File: config.mk
export PLATFORM = asap7
export DESIGN_NAME = led_row_scan_ctrl
export DESIGN_NICKNAME = d
export VERILOG_FILES = /design/src/rtl/led_row_scan_ctrl.sv
export SDC_FILE = /design/constraint.sdc
export NUM_CORES = 1
export LEC_CHECK = 0
export CORE_MARGIN = 2.5
export CORE_UTILIZATION = 47
export CORNER = BC
export CTS_BUF_LIST = BUFx8_ASAP7_75t_R BUFx16f_ASAP7_75t_R
export DETAILED_ROUTE_END_ITERATION = 6
export DONT_BUFFER_PORTS = 1
export GPL_ROUTABILITY_DRIVEN = 0
export PLACE_DENSITY = 0.74
export SLEW_MARGIN = 20
export SYNTH_ARGS = -nofsm -noshare
export SYNTH_HDL_FRONTEND = slang
export SYNTH_SLANG_ARGS = --single-unit
export TNS_END_PERCENT = 20
File: constraint.sdc
# times in ps, capacitances in fF
create_clock -name sys_clk -period 960 [get_ports sys_clk]
set_input_delay 144 -clock sys_clk [delete_from_list [all_inputs] [get_ports sys_clk]]
set_output_delay 144 -clock sys_clk [all_outputs]
set_load 1 [all_outputs]
File: src/rtl/led_row_scan_ctrl.sv
// LED matrix row scan sequencer.
// For each row, the block runs these steps in order:
//   1. Request the pixel row from the frame source over a req/valid handshake.
//   2. Shift the red/green/blue bit-planes out serially, pixel 0 first.
//   3. Blank the panel and update the row address.
//   4. Latch the shifted data.
//   5. Display the row for a fixed time, then advance to the next row.
// All outputs are registered.
//
// Ports:
//   sys_clk, sys_rst_n  clock; asynchronous active-low reset (assert async, release sync)
//   enable              run the scan; only looked at when a row is finished or in idle
//   row_req             row data request; row_req_addr holds the row number while it is high
//   row_valid/row_data  row data {red, green, blue}, each NUM_COL_PIXELS bits wide;
//                       taken only while row_req is high
//   led_r/g/b, led_clk  serial pixel data and shift clock; the panel samples on the led_clk rise
//   led_lat, led_oe_n   one-cycle latch strobe; output enable (active low)
//   led_addr            row select for the panel
//   frame_start         one-cycle pulse with the first request for row 0
module led_row_scan_ctrl #(
   parameter int unsigned NUM_COL_PIXELS = 64,
   parameter int unsigned NUM_ROWS       = 16,
   parameter int unsigned ROW_ADDR_W     = 4,
   parameter int unsigned CLK_DIV        = 2,
   parameter int unsigned BLANK_CYCLES   = 4,
   parameter int unsigned DISPLAY_CYCLES = 256
) (
   input  logic                          sys_clk,
   input  logic                          sys_rst_n,
   input  logic                          enable,
   output logic                          row_req,
   output logic [ROW_ADDR_W-1:0]         row_req_addr,
   input  logic                          row_valid,
   input  logic [3*NUM_COL_PIXELS-1:0]   row_data,
   output logic                          led_r,
   output logic                          led_g,
   output logic                          led_b,
   output logic                          led_clk,
   output logic                          led_lat,
   output logic                          led_oe_n,
   output logic [ROW_ADDR_W-1:0]         led_addr,
   output logic                          frame_start
);

   localparam int unsigned N       = NUM_COL_PIXELS;
   localparam int unsigned MAX_AB  = (CLK_DIV > BLANK_CYCLES) ? CLK_DIV : BLANK_CYCLES;
   localparam int unsigned CNT_MAX = (MAX_AB > DISPLAY_CYCLES) ? MAX_AB : DISPLAY_CYCLES;
   localparam int unsigned CNT_W   = $clog2(CNT_MAX + 1);
   localparam int unsigned PIX_W   = $clog2(N + 1);

   localparam logic [CNT_W-1:0]      CNT_ONE   = CNT_W'(1);
   localparam logic [CNT_W-1:0]      HALF_LAST = CNT_W'(CLK_DIV - 1);
   localparam logic [CNT_W-1:0]      BLNK_LAST = CNT_W'(BLANK_CYCLES - 1);
   localparam logic [CNT_W-1:0]      DISP_LAST = CNT_W'(DISPLAY_CYCLES - 1);
   localparam logic [PIX_W-1:0]      PIX_ONE   = PIX_W'(1);
   localparam logic [PIX_W-1:0]      PIX_LAST  = PIX_W'(N - 1);
   localparam logic [ROW_ADDR_W-1:0] ROW_ONE   = ROW_ADDR_W'(1);
   localparam logic [ROW_ADDR_W-1:0] ROW_LAST  = ROW_ADDR_W'(NUM_ROWS - 1);

   typedef enum logic [2:0] {
      StIdle,
      StReq,
      StShift,
      StBlank,
      StLatch,
      StDisplay
   } state_e;

   // Reset release is synchronised locally; assertion still clears every flop at once.
   logic [1:0] rst_sync_q;
   logic       rst_n;

   always_ff @(posedge sys_clk or negedge sys_rst_n) begin
      if (!sys_rst_n) begin
         rst_sync_q <= 2'b00;
      end else begin
         rst_sync_q <= {rst_sync_q[0], 1'b1};
      end
   end

   assign rst_n = rst_sync_q[1];

   state_e                state_q;
   logic [ROW_ADDR_W-1:0] row_idx_q;
   logic [ROW_ADDR_W-1:0] row_next;
   logic [CNT_W-1:0]      cnt_q;
   logic [PIX_W-1:0]      pix_q;
   logic [N-1:0]          sr_r_q;
   logic [N-1:0]          sr_g_q;
   logic [N-1:0]          sr_b_q;

   assign row_next = (row_idx_q == ROW_LAST) ? '0 : row_idx_q + ROW_ONE;

   always_ff @(posedge sys_clk or negedge rst_n) begin
      if (!rst_n) begin
         state_q      <= StIdle;
         row_idx_q    <= '0;
         cnt_q        <= '0;
         pix_q        <= '0;
         sr_r_q       <= '0;
         sr_g_q       <= '0;
         sr_b_q       <= '0;
         row_req      <= 1'b0;
         row_req_addr <= '0;
         led_r        <= 1'b0;
         led_g        <= 1'b0;
         led_b        <= 1'b0;
         led_clk      <= 1'b0;
         led_lat      <= 1'b0;
         led_oe_n     <= 1'b1;
         led_addr     <= '0;
         frame_start  <= 1'b0;
      end else begin
         frame_start <= 1'b0;
         led_lat     <= 1'b0;
         case (state_q)
            StIdle: begin
               if (enable) begin
                  state_q      <= StReq;
                  row_req      <= 1'b1;
                  row_req_addr <= row_idx_q;
                  frame_start  <= (row_idx_q == '0);
               end
            end
            StReq: begin
               if (row_valid) begin
                  state_q <= StShift;
                  row_req <= 1'b0;
                  sr_r_q  <= row_data[3*N-1:2*N];
                  sr_g_q  <= row_data[2*N-1:N];
                  sr_b_q  <= row_data[N-1:0];
                  // Pixel 0 goes out right away so it is held for its whole period.
                  led_r   <= row_data[2*N];
                  led_g   <= row_data[N];
                  led_b   <= row_data[0];
                  led_clk <= 1'b0;
                  cnt_q   <= '0;
                  pix_q   <= '0;
               end
            end
            StShift: begin
               if (cnt_q == HALF_LAST) begin
                  cnt_q <= '0;
                  if (!led_clk) begin
                     led_clk <= 1'b1;
                  end else begin
                     led_clk <= 1'b0;
                     if (pix_q == PIX_LAST) begin
                        state_q  <= StBlank;
                        led_r    <= 1'b0;
                        led_g    <= 1'b0;
                        led_b    <= 1'b0;
                        led_addr <= row_idx_q;
                     end else begin
                        // sr[0] holds the pixel on the pins; sr[1] is the next one.
                        pix_q  <= pix_q + PIX_ONE;
                        led_r  <= sr_r_q[1];
                        led_g  <= sr_g_q[1];
                        led_b  <= sr_b_q[1];
                        sr_r_q <= sr_r_q >> 1;
                        sr_g_q <= sr_g_q >> 1;
                        sr_b_q <= sr_b_q >> 1;
                     end
                  end
               end else begin
                  cnt_q <= cnt_q + CNT_ONE;
               end
            end
            StBlank: begin
               if (cnt_q == BLNK_LAST) begin
                  state_q <= StLatch;
                  led_lat <= 1'b1;
                  cnt_q   <= '0;
               end else begin
                  cnt_q <= cnt_q + CNT_ONE;
               end
            end
            StLatch: begin
               state_q  <= StDisplay;
               led_oe_n <= 1'b0;
               cnt_q    <= '0;
            end
            StDisplay: begin
               if (cnt_q == DISP_LAST) begin
                  cnt_q     <= '0;
                  led_oe_n  <= 1'b1;
                  row_idx_q <= row_next;
                  if (enable) begin
                     state_q      <= StReq;
                     row_req      <= 1'b1;
                     row_req_addr <= row_next;
                     frame_start  <= (row_next == '0);
                  end else begin
                     state_q <= StIdle;
                  end
               end else begin
                  cnt_q <= cnt_q + CNT_ONE;
               end
            end
            default: begin
               state_q <= StIdle;
            end
         endcase
      end
   end

endmodule

==> flow_summary.json, run 1 <==
{
  "core_area_um2": 396,
  "syn-cell-area_um2": 191,
  "synth_cells": 1314,
  "finalSetupTns_ps": 0,
  "fin_nets": 1654,
  "required_ps": 1015,
  "post_cts_resize_count": 0,
  "post-place-ws_ps": 457,
  "synth-compound-area-share_pct": 15.0,
  "start_util_pct": 48.2,
  "ys_types": 31,
  "vias": 13500,
  "slew_headroom_pct": 20.6,
  "antennaDiodeCount": 0,
  "powerDensity_nw_per_um2": 9390,
  "dp_hpwl_mm": 2.90,
  "final-setup-viol-count": 0,
  "clk_latency_ps": 63,
  "drv_slew": 0,
  "hold_path_class": "register to register",
  "ant_nets": 0,
  "power_leakage_nw": 105,
  "cts_tree": "built",
  "synth_area_per_cell_um2": 0.145,
  "vdd_drop_max_uv": 2420,
  "grt_max_degree": 149,
  "clock_path_buffers": 3,
  "drc": 0,
  "cp_data_arrival_time_ps": 556,
  "io_buffers": 0,
  "final_common_cell": "TIEHIx1",
  "worstMarginPinSlew_ps": 254,
  "first_pass_iters": 4,
  "fin_crit_ps": 501,
  "cts_hold_buf": 0,
  "die_area_um2": 633,
  "cts-root-buf": "BUFx8",
  "finalWorstSetupSlack_ps": 459,
  "area_growth_pct": 6.70,
  "postLayoutCoreUtil_pct": 51.5,
  "num_io_pins": 212,
  "post-route-period-util_pct": 52.2,
  "grt_usage_pct": 7.99,
  "synth_ff_type": "DFFASRHQNx1",
  "clock_skew_ps": 3.83,
  "totalWireLength_mm": 4.40,
  "start_kind": "register",
  "grt_pass1_wl_mm": 6.76,
  "postCtsSetupRepairBufs": 0,
  "fin_hold_ws_ps": 31.4,
  "cp_max_fo": 56,
  "drt_iter0_markers": 405,
  "yosys_warnings": 1,
  "synth-async-reset-ratio_pct": 100,
  "crit_type": "register to register",
  "wl_per_cell_um": 2.71,
  "synth-seq-cells": 230,
  "hold_viol": 0,
  "cts_sinks": 230,
  "max-cap-violations": 0,
  "end_kind": "register",
  "die_w_um": 25.2,
  "final_layout_size_suffix_gt1_share_pct": 7.52,
  "synthAdderAreaFrac_pct": 0,
  "synth_xor_area_share_pct": 0.840,
  "numCtsBuffers": 27,
  "clk_pin_slew_ps": 11,
  "ys_seq_area_share_pct": 45.7,
  "synth_comb_area_leader": "simple AND/OR/NAND/NOR gates",
  "dieHeight_um": 25.2,
  "final_cell_mix": "TIEHIx1 (231), DFFASRHQNx1 (230), OR3x1 (203)",
  "overflow": 0,
  "rows": 73,
  "status": "complete, no violations",
  "rsz0062_at_grt": "no",
  "nFillCells": 1951,
  "viasPerCell": 8.33,
  "grt_pass1_vias": 12000,
  "synthSimpleGateAreaFrac_pct": 31.5,
  "fmax_ghz": 2.00,
  "cts.htree.levels": 1
}
[kinds of logic (layout without fill, tap and decap cells)]
logic type	count (synthesis)	after routing
AO/OA/AOI/OAI	246	246
XOR/XNOR	10	10
buffers and inverters	176	109
flip-flops	230	230
other	1	231
AND/OR/NAND/NOR	651	651
[worst paths after layout]
check | to | slack (ps) | startpoint | cells past startpoint
worst max register to register | sr_g_q[20] | 459 | state_q[0] | 5
max in group asynchronous | sr_g_q[27] | 765 | rst_sync_q[1] | 3
min in group asynchronous | sr_r_q[41] | 44 | rst_sync_q[1] | 1
worst min-delay path | rst_sync_q[1] | 31 | rst_sync_q[0] | 1
worst min register to register | rst_sync_q[1] | 31 | rst_sync_q[0] | 1
worst max-delay path | sr_g_q[20] | 459 | state_q[0] | 5
[registers in the layout (all words and copies together), names as in the netlist, 3 cells and up]
name,count
row_idx_q,4
pix_q,7
sr_b_q,63
sr_g_q,63
led_addr,4
row_req_addr,4
cnt_q,9
sr_r_q,63
state_q,3
[through the flow]
stage | power, W | instances | instance area, um^2
2_1_floorplan | 0.00154 | 1544 | 201
3_3_place_gp | 0.00159 | 1570 | 196
3_5_place_dp | 0.00161 | 1570 | 196
6_report | 0.00191 | 1623 | 204
5_1_grt | 0.00197 | 1623 | 204
4_1_cts | 0.00189 | 1618 | 202
[per-layer routing]
metal	GRT usage (%)	share of wire (%)	up-vias	routed length (um)
M4	3.44	13	221	572
M6	0	0	0	0
M1	-	-	4757	-
M3	13.7	43	957	1900
M7	0	0	-	0
M2	18.7	36	7577	1590
M5	3.77	7.6	0	334
[cell usage after synthesis, drive strengths merged (6+ instances only)]
master | number | area, um^2
AND2 | 10 | 0.875
AND3 | 14 | 1.22
AND4 | 193 | 19.7
AO21 | 9 | 0.787
AOI21 | 197 | 23.0
BUF | 135 | 11.4
DFFASRHQN | 230 | 87.2
INV | 41 | 1.79
NAND2 | 202 | 17.7
NOR2 | 7 | 0.612
OA21 | 10 | 1.02
OA211 | 10 | 1.17
OR2 | 7 | 0.612
OR3 | 204 | 17.8
XOR2 | 6 | 0.962
[critical path, cell delays in order, from the launching register on]
cell and delay [ps]:
DFFASRHQNx1 78, NAND2x2 50, OR5x2 96, NAND2x2 125, BUFx3 74, AOI21x1 15
[power breakdown]
group | switching, W | internal, W
sequential | 0.000133 | 0.000595
combinational | 0.000495 | 0.000397
clock | 0.000131 | 0.000162
[layout make-up]
| class | instances | area [um^2] | area share (%) |
|---|---|---|---|
| tie cells | 231 | 10.1 | 4.96 |
| well taps | 146 | 4.26 | 2.09 |
| clock buffers | 34 | 5.95 | 2.92 |
| repair buffers | 20 | 3.15 | 1.55 |
| clock inverters | 14 | 0.656 | 0.322 |
| inverters | 41 | 1.82 | 0.894 |
| multi-input cells | 907 | 90.6 | 44.5 |
| flip-flops and latches | 230 | 87.2 | 42.8 |
Note: power is estimated with default switching activity, not from simulation.
==> inputs of run 2 (changes only) <==
Clock period 960 ps to 496 ps, I/O delays scaled along.
==> run 2 against run 1 <==
Compared with the run above: final area rose by 0.17%; via count fell by 0.84%; combinational power rose by 91%; clock power rose by 100%; cell count rose by 0.68%; critical endpoint is now sr_g_q[63]; largest power group unchanged.
==> flow_summary.json, run 2 (same netlist as run 1, synthesis figures left out) <==
{
  "status": "complete, no violations",
  "p_clk_share_pct": 15.8,
  "placed_cell_area_um2": 197,
  "rsz0062_at_grt": "no",
  "post_cts_resize_count": 0,
  "core_area_um2": 396,
  "fin_crit_ps": 379,
  "fin_area_um2": 204,
  "end_kind": "register",
  "seq_power_share_pct": 38.3,
  "postCtsSetupRepairBufs": 0,
  "start_util_pct": 48.2,
  "final_cell_mix": "TIEHIx1 (231), DFFASRHQNx1 (230), OR3x1 (203)",
  "final_layout_size_suffix_gt1_share_pct": 8.13,
  "clock_path_buffers": 3,
  "cts_tree": "built",
  "path_cells": "INVx1 -> AND3x1 -> AO21x2 -> NAND2x2 -> BUFx3 -> AO32x1",
  "io_buffers": 0,
  "power_switching_w": 0.00147,
  "worstMarginPinSlew_ps": 293,
  "post-place-ws_ps": 126,
  "antennaDiodeCount": 0,
  "totalWireLength_mm": 4.42,
  "finalSetupTns_ps": 0,
  "area_growth_pct": 6.89,
  "clock_skew_ps": 4.46,
  "power_leakage_nw": 105,
  "comb_power_share_pct": 45.9,
  "fin_nets": 1664,
  "vias": 13400,
  "final-setup-viol-count": 0,
  "internal_power_w": 0.00223,
  "grt_usage_pct": 8.10,
  "dp_hpwl_mm": 2.97,
  "fmax_ghz": 2.64,
  "drc": 0,
  "grt_max_degree": 125,
  "grt_pass1_vias": 12100,
  "crit_type": "register to register",
  "grt_pass1_wl_mm": 6.86,
  "nFillCells": 1994,
  "multiInputGateArea_um2": 90.6,
  "clk_pin_slew_ps": 12,
  "drv_slew": 0,
  "postLayoutCoreUtil_pct": 51.6,
  "max-cap-violations": 0,
  "num_io_pins": 212,
  "cts-root-buf": "BUFx8",
  "ant_nets": 0,
  "die_w_um": 25.2,
  "drt_iter0_markers": 426,
  "cp_data_arrival_time_ps": 428,
  "critical-path-max-stage-delay_ps": 73,
  "reg.largest.list": "sr_b_q (63), sr_g_q (63), sr_r_q (63)",
  "required_ps": 546,
  "wl_per_cell_um": 2.70,
  "route.m4.wl_um": 568,
  "power_w": 0.00369,
  "slew_headroom_pct": 8.52,
  "vdd_drop_max_uv": 6260,
  "cts_sinks": 230,
  "clk_latency_ps": 64,
  "drt-m2-wl_mm": 1.59,
  "final_common_cell": "TIEHIx1",
  "switching_share_pct": 39.7,
  "numCtsBuffers": 28,
  "slowest_stage": "DFFASRHQNx1",
  "rows": 73,
  "start_kind": "register",
  "overflow": 0,
  "first_pass_iters": 4,
  "m3WireLength_mm": 1.92,
  "dieHeight_um": 25.2,
  "regArea_um2": 87.2,
  "post-route-period-util_pct": 76.3,
  "cp_max_fo": 45,
  "die_area_um2": 633,
  "cts.htree.levels": 1,
  "powerDensity_nw_per_um2": 18100,
  "hold_path_class": "primary input to asynchronous set/reset pin",
  "finalWorstSetupSlack_ps": 117,
  "hold_viol": 0,
  "viasPerCell": 8.20
}
-- run 2: repair_timing --
action / CTS / global route
endpoints found under the hold margin: 2 / 0
setup endpoints to repair: 0 / 0
hold buffers: 2 / 0
-- run 2: per-layer routing --
metal | share of wire [%] | GRT usage (%)
M3 | 43 | 14.1
M4 | 13 | 3.47
M2 | 36 | 18.7
M6 | 0 | 0
M7 | 0 | 0
M5 | 7.7 | 3.94
-- run 2: layout make-up --
cell class / count / share of cell area (%)
multi-input cells: 907 / 44.4
flip-flops and latches: 230 / 42.7
tie cells: 231 / 4.95
clock buffers: 36 / 3.09
well taps: 146 / 2.09
repair buffers: 29 / 1.54
inverters: 41 / 0.900
clock inverters: 14 / 0.314
-- run 2: critical path: cells and delay by family, from the launching register on --
kind | cells | cell delay (ps)
AO/OA/AOI/OAI | 2 | 94
flip-flops | 1 | 73
buffers and inverters | 2 | 69
AND/OR/NAND/NOR | 2 | 107
-- run 2: per-stage QoR --
stage          instances  hold slack [ps]
6_report            1634             13.4
5_1_grt             1634             8.64
4_1_cts             1634             9.82
3_5_place_dp        1582             31.5
3_3_place_gp        1582             31.5
2_1_floorplan       1544             30.8
-- run 2: path summary, 6_finish.rpt --
kind / from / depth (start not counted) / end / slack, ps
max in group asynchronous: rst_sync_q[1] / 2 / sr_r_q[56] / 277
min: sys_rst_n / 2 / rst_sync_q[0] / 13
min reg2reg: rst_sync_q[0] / 1 / rst_sync_q[1] / 31
max: state_q[1] / 6 / sr_g_q[63] / 117
max reg2reg: state_q[1] / 6 / sr_g_q[63] / 117
min in group sys_clk: row_data[127] / 1 / sr_g_q[63] / 14
-- run 2: power by group through the flow --
| stage | clock (W) | combinational [W] | sequential, W |
|---|---|---|---|
| after detailed placement | 0 | 0.00166 | 0.00143 |
| after CTS | 0.000592 | 0.00167 | 0.00141 |
| after global routing | 0.000617 | 0.00176 | 0.00143 |
| after floorplan | 0 | 0.00158 | 0.00139 |
| final | 0.000585 | 0.00170 | 0.00141 |
| after global placement | 0 | 0.00164 | 0.00142 |
==> inputs of run 3 (changes only) <==
Settings changed: PLACE_DENSITY 0.74 to 0.77.
Clock period 496 ps to 340 ps, I/O delays scaled along.
==> run 3 against run 2 <==
Compared with the run above: maximum frequency rose by 25%; total power is 46% higher; sequential power grew 45%; final area is 0.86% higher; via count up 2.0%; routed wire length grew 1.0%; clock-buffer cell count did not move; sequential share of layout area is 0.36 points lower; clock power grew 46%; combinational power is 48% higher.
==> flow_summary.json, run 3 (same netlist as run 1, synthesis figures left out) <==
{
  "viasPerCell": 8.29,
  "min_from": "row_data[191]",
  "overflow": 0,
  "core_area_um2": 396,
  "switching_share_pct": 39.8,
  "final-setup-viol-count": 0,
  "cts_sinks": 230,
  "grt_usage_pct": 8.18,
  "drt_iter0_markers": 437,
  "rr_startpoint": "state_q[0]",
  "grt_pass1_wl_mm": 6.91,
  "drv_slew": 0,
  "drc": 0,
  "vdd_drop_max_uv": 6450,
  "postLayoutCoreUtil_pct": 52.0,
  "r2r.worst_path.cells": 6,
  "vias": 13700,
  "cp_max_fo": 61,
  "path_cells": "BUFx3 -> AND3x1 -> AO21x2 -> BUFx6f -> OA211x2 -> AOI21x1",
  "grt_max_degree": 105,
  "power_w": 0.00541,
  "power_leakage_nw": 107,
  "hold-path-endpoint": "sr_r_q[63]",
  "whs_path_depth": 2,
  "max-cap-violations": 0,
  "die_w_um": 25.2,
  "totalWireLength_mm": 4.46,
  "ant_nets": 0,
  "comb_power_share_pct": 46.3,
  "post-route-period-util_pct": 88.8,
  "final_cell_mix": "TIEHIx1 (231), DFFASRHQNx1 (230), OR3x1 (203)",
  "clk_latency_ps": 65,
  "slowest_stage": "DFFASRHQNx1",
  "cts-root-buf": "BUFx8",
  "cts_tree": "built",
  "final_layout_size_suffix_gt1_share_pct": 9.18,
  "hold_viol": 0,
  "required_ps": 388,
  "clock_skew_ps": 4.99,
  "rows": 73,
  "antennaDiodeCount": 0,
  "fin_cells": 1649,
  "io_buffers": 0,
  "dp_hpwl_mm": 3.03,
  "reg2reg_setup_slack_ps": 38,
  "cts.htree.levels": 1,
  "finalSetupTns_ps": 0,
  "wl_per_cell_um": 2.71,
  "clock_path_buffers": 3,
  "worstMarginPinSlew_ps": 273,
  "placedCellCount": 1592,
  "fin_crit_ps": 302,
  "crit_type": "register to register",
  "seq_power_share_pct": 37.9,
  "critical-path-max-stage-delay_ps": 58,
  "numCtsBuffers": 28,
  "p_clk_share_pct": 15.8,
  "final_common_cell": "TIEHIx1",
  "hold_path_class": "primary input to register",
  "rr_endpoint": "led_g",
  "rsz0062_at_grt": "no",
  "cp_data_arrival_time_ps": 350,
  "dieHeight_um": 25.2,
  "die_area_um2": 633,
  "internal_power_w": 0.00326,
  "clk_pin_slew_ps": 12,
  "num_io_pins": 212,
  "start_kind": "register",
  "start_util_pct": 48.2,
  "fin_hold_ws_ps": 3.15,
  "fin_nets": 1680,
  "powerDensity_nw_per_um2": 26300,
  "power_switching_w": 0.00215,
  "area_growth_pct": 7.80,
  "grt_pass1_vias": 12100,
  "status": "complete, no violations",
  "slew_headroom_pct": 14.7,
  "first_pass_iters": 4,
  "end_kind": "register",
  "post_cts_resize_count": 0,
  "fmax_ghz": 3.31,
  "reg.largest.list": "sr_b_q (63), sr_g_q (63), sr_r_q (63)"
}
## run 3: timing repair
item	CTS	global route
hold endpoints to repair	5	0
setup buffers	0	0
hold buffers	8	0
## run 3: how the worst max path moves through the flow
stage | cells past startpoint | startpoint | slack, ps | to
5_1_grt | 8 | state_q[0] | 37 | sr_g_q[63]
3_3_place_gp | 7 | state_q[0] | 70 | sr_g_q[63]
6_report | 6 | state_q[0] | 38 | led_g
4_1_cts | 8 | state_q[0] | 49 | sr_g_q[63]
2_1_floorplan | 1 | rst_sync_q[1] | 91 | led_oe_n
3_5_place_dp | 7 | state_q[0] | 65 | sr_g_q[63]
## run 3: power by group through the flow
| stage | Clock, W | Combinational [W] | Sequential [W] |
|---|---|---|---|
| after floorplan | 0 | 0.00231 | 0.00203 |
| after global placement | 0 | 0.00242 | 0.00206 |
| after detailed placement | 0 | 0.00245 | 0.00207 |
| after CTS | 0.000867 | 0.00246 | 0.00205 |
| after global routing | 0.000901 | 0.00262 | 0.00207 |
| final | 0.000855 | 0.00251 | 0.00205 |
## run 3: per-stage QoR
| step | instance area, um^2 | setup slack (ps) |
|---|---|---|
| 3_3_place_gp | 198 | 69.9 |
| 3_5_place_dp | 198 | 64.7 |
| 6_report | 206 | 38.2 |
| 4_1_cts | 206 | 48.5 |
| 2_1_floorplan | 201 | 90.5 |
| 5_1_grt | 206 | 36.6 |
## run 3: layer usage
layer  track usage, %  wire length (um)  share of wire, %
M2               18.5              1540                34
M3               14.5              1970                44
M4               3.89               620                14
M5               3.68               335               7.5
M6                  0                 0                 0
M7                  0                 0                 0
## run 3: worst max-delay path, delay by kind of cell (launching register included)
family                 cells  cell delay (ps)
AND/OR/NAND/NOR            1               32
buffers and inverters      2               50
AO/OA/AOI/OAI              3              106
flip-flops                 1               58
## run 3: area by class of cell
type | count | area, um^2
timing repair buffer | 45 | 4.93
fill | 1952 | 190
inverter | 41 | 1.84
tie | 231 | 10.1
tap | 146 | 4.26
clock buffer | 36 | 6.30
clock inverter | 13 | 0.612
sequential | 230 | 87.2
multi-input combinational | 907 | 90.6
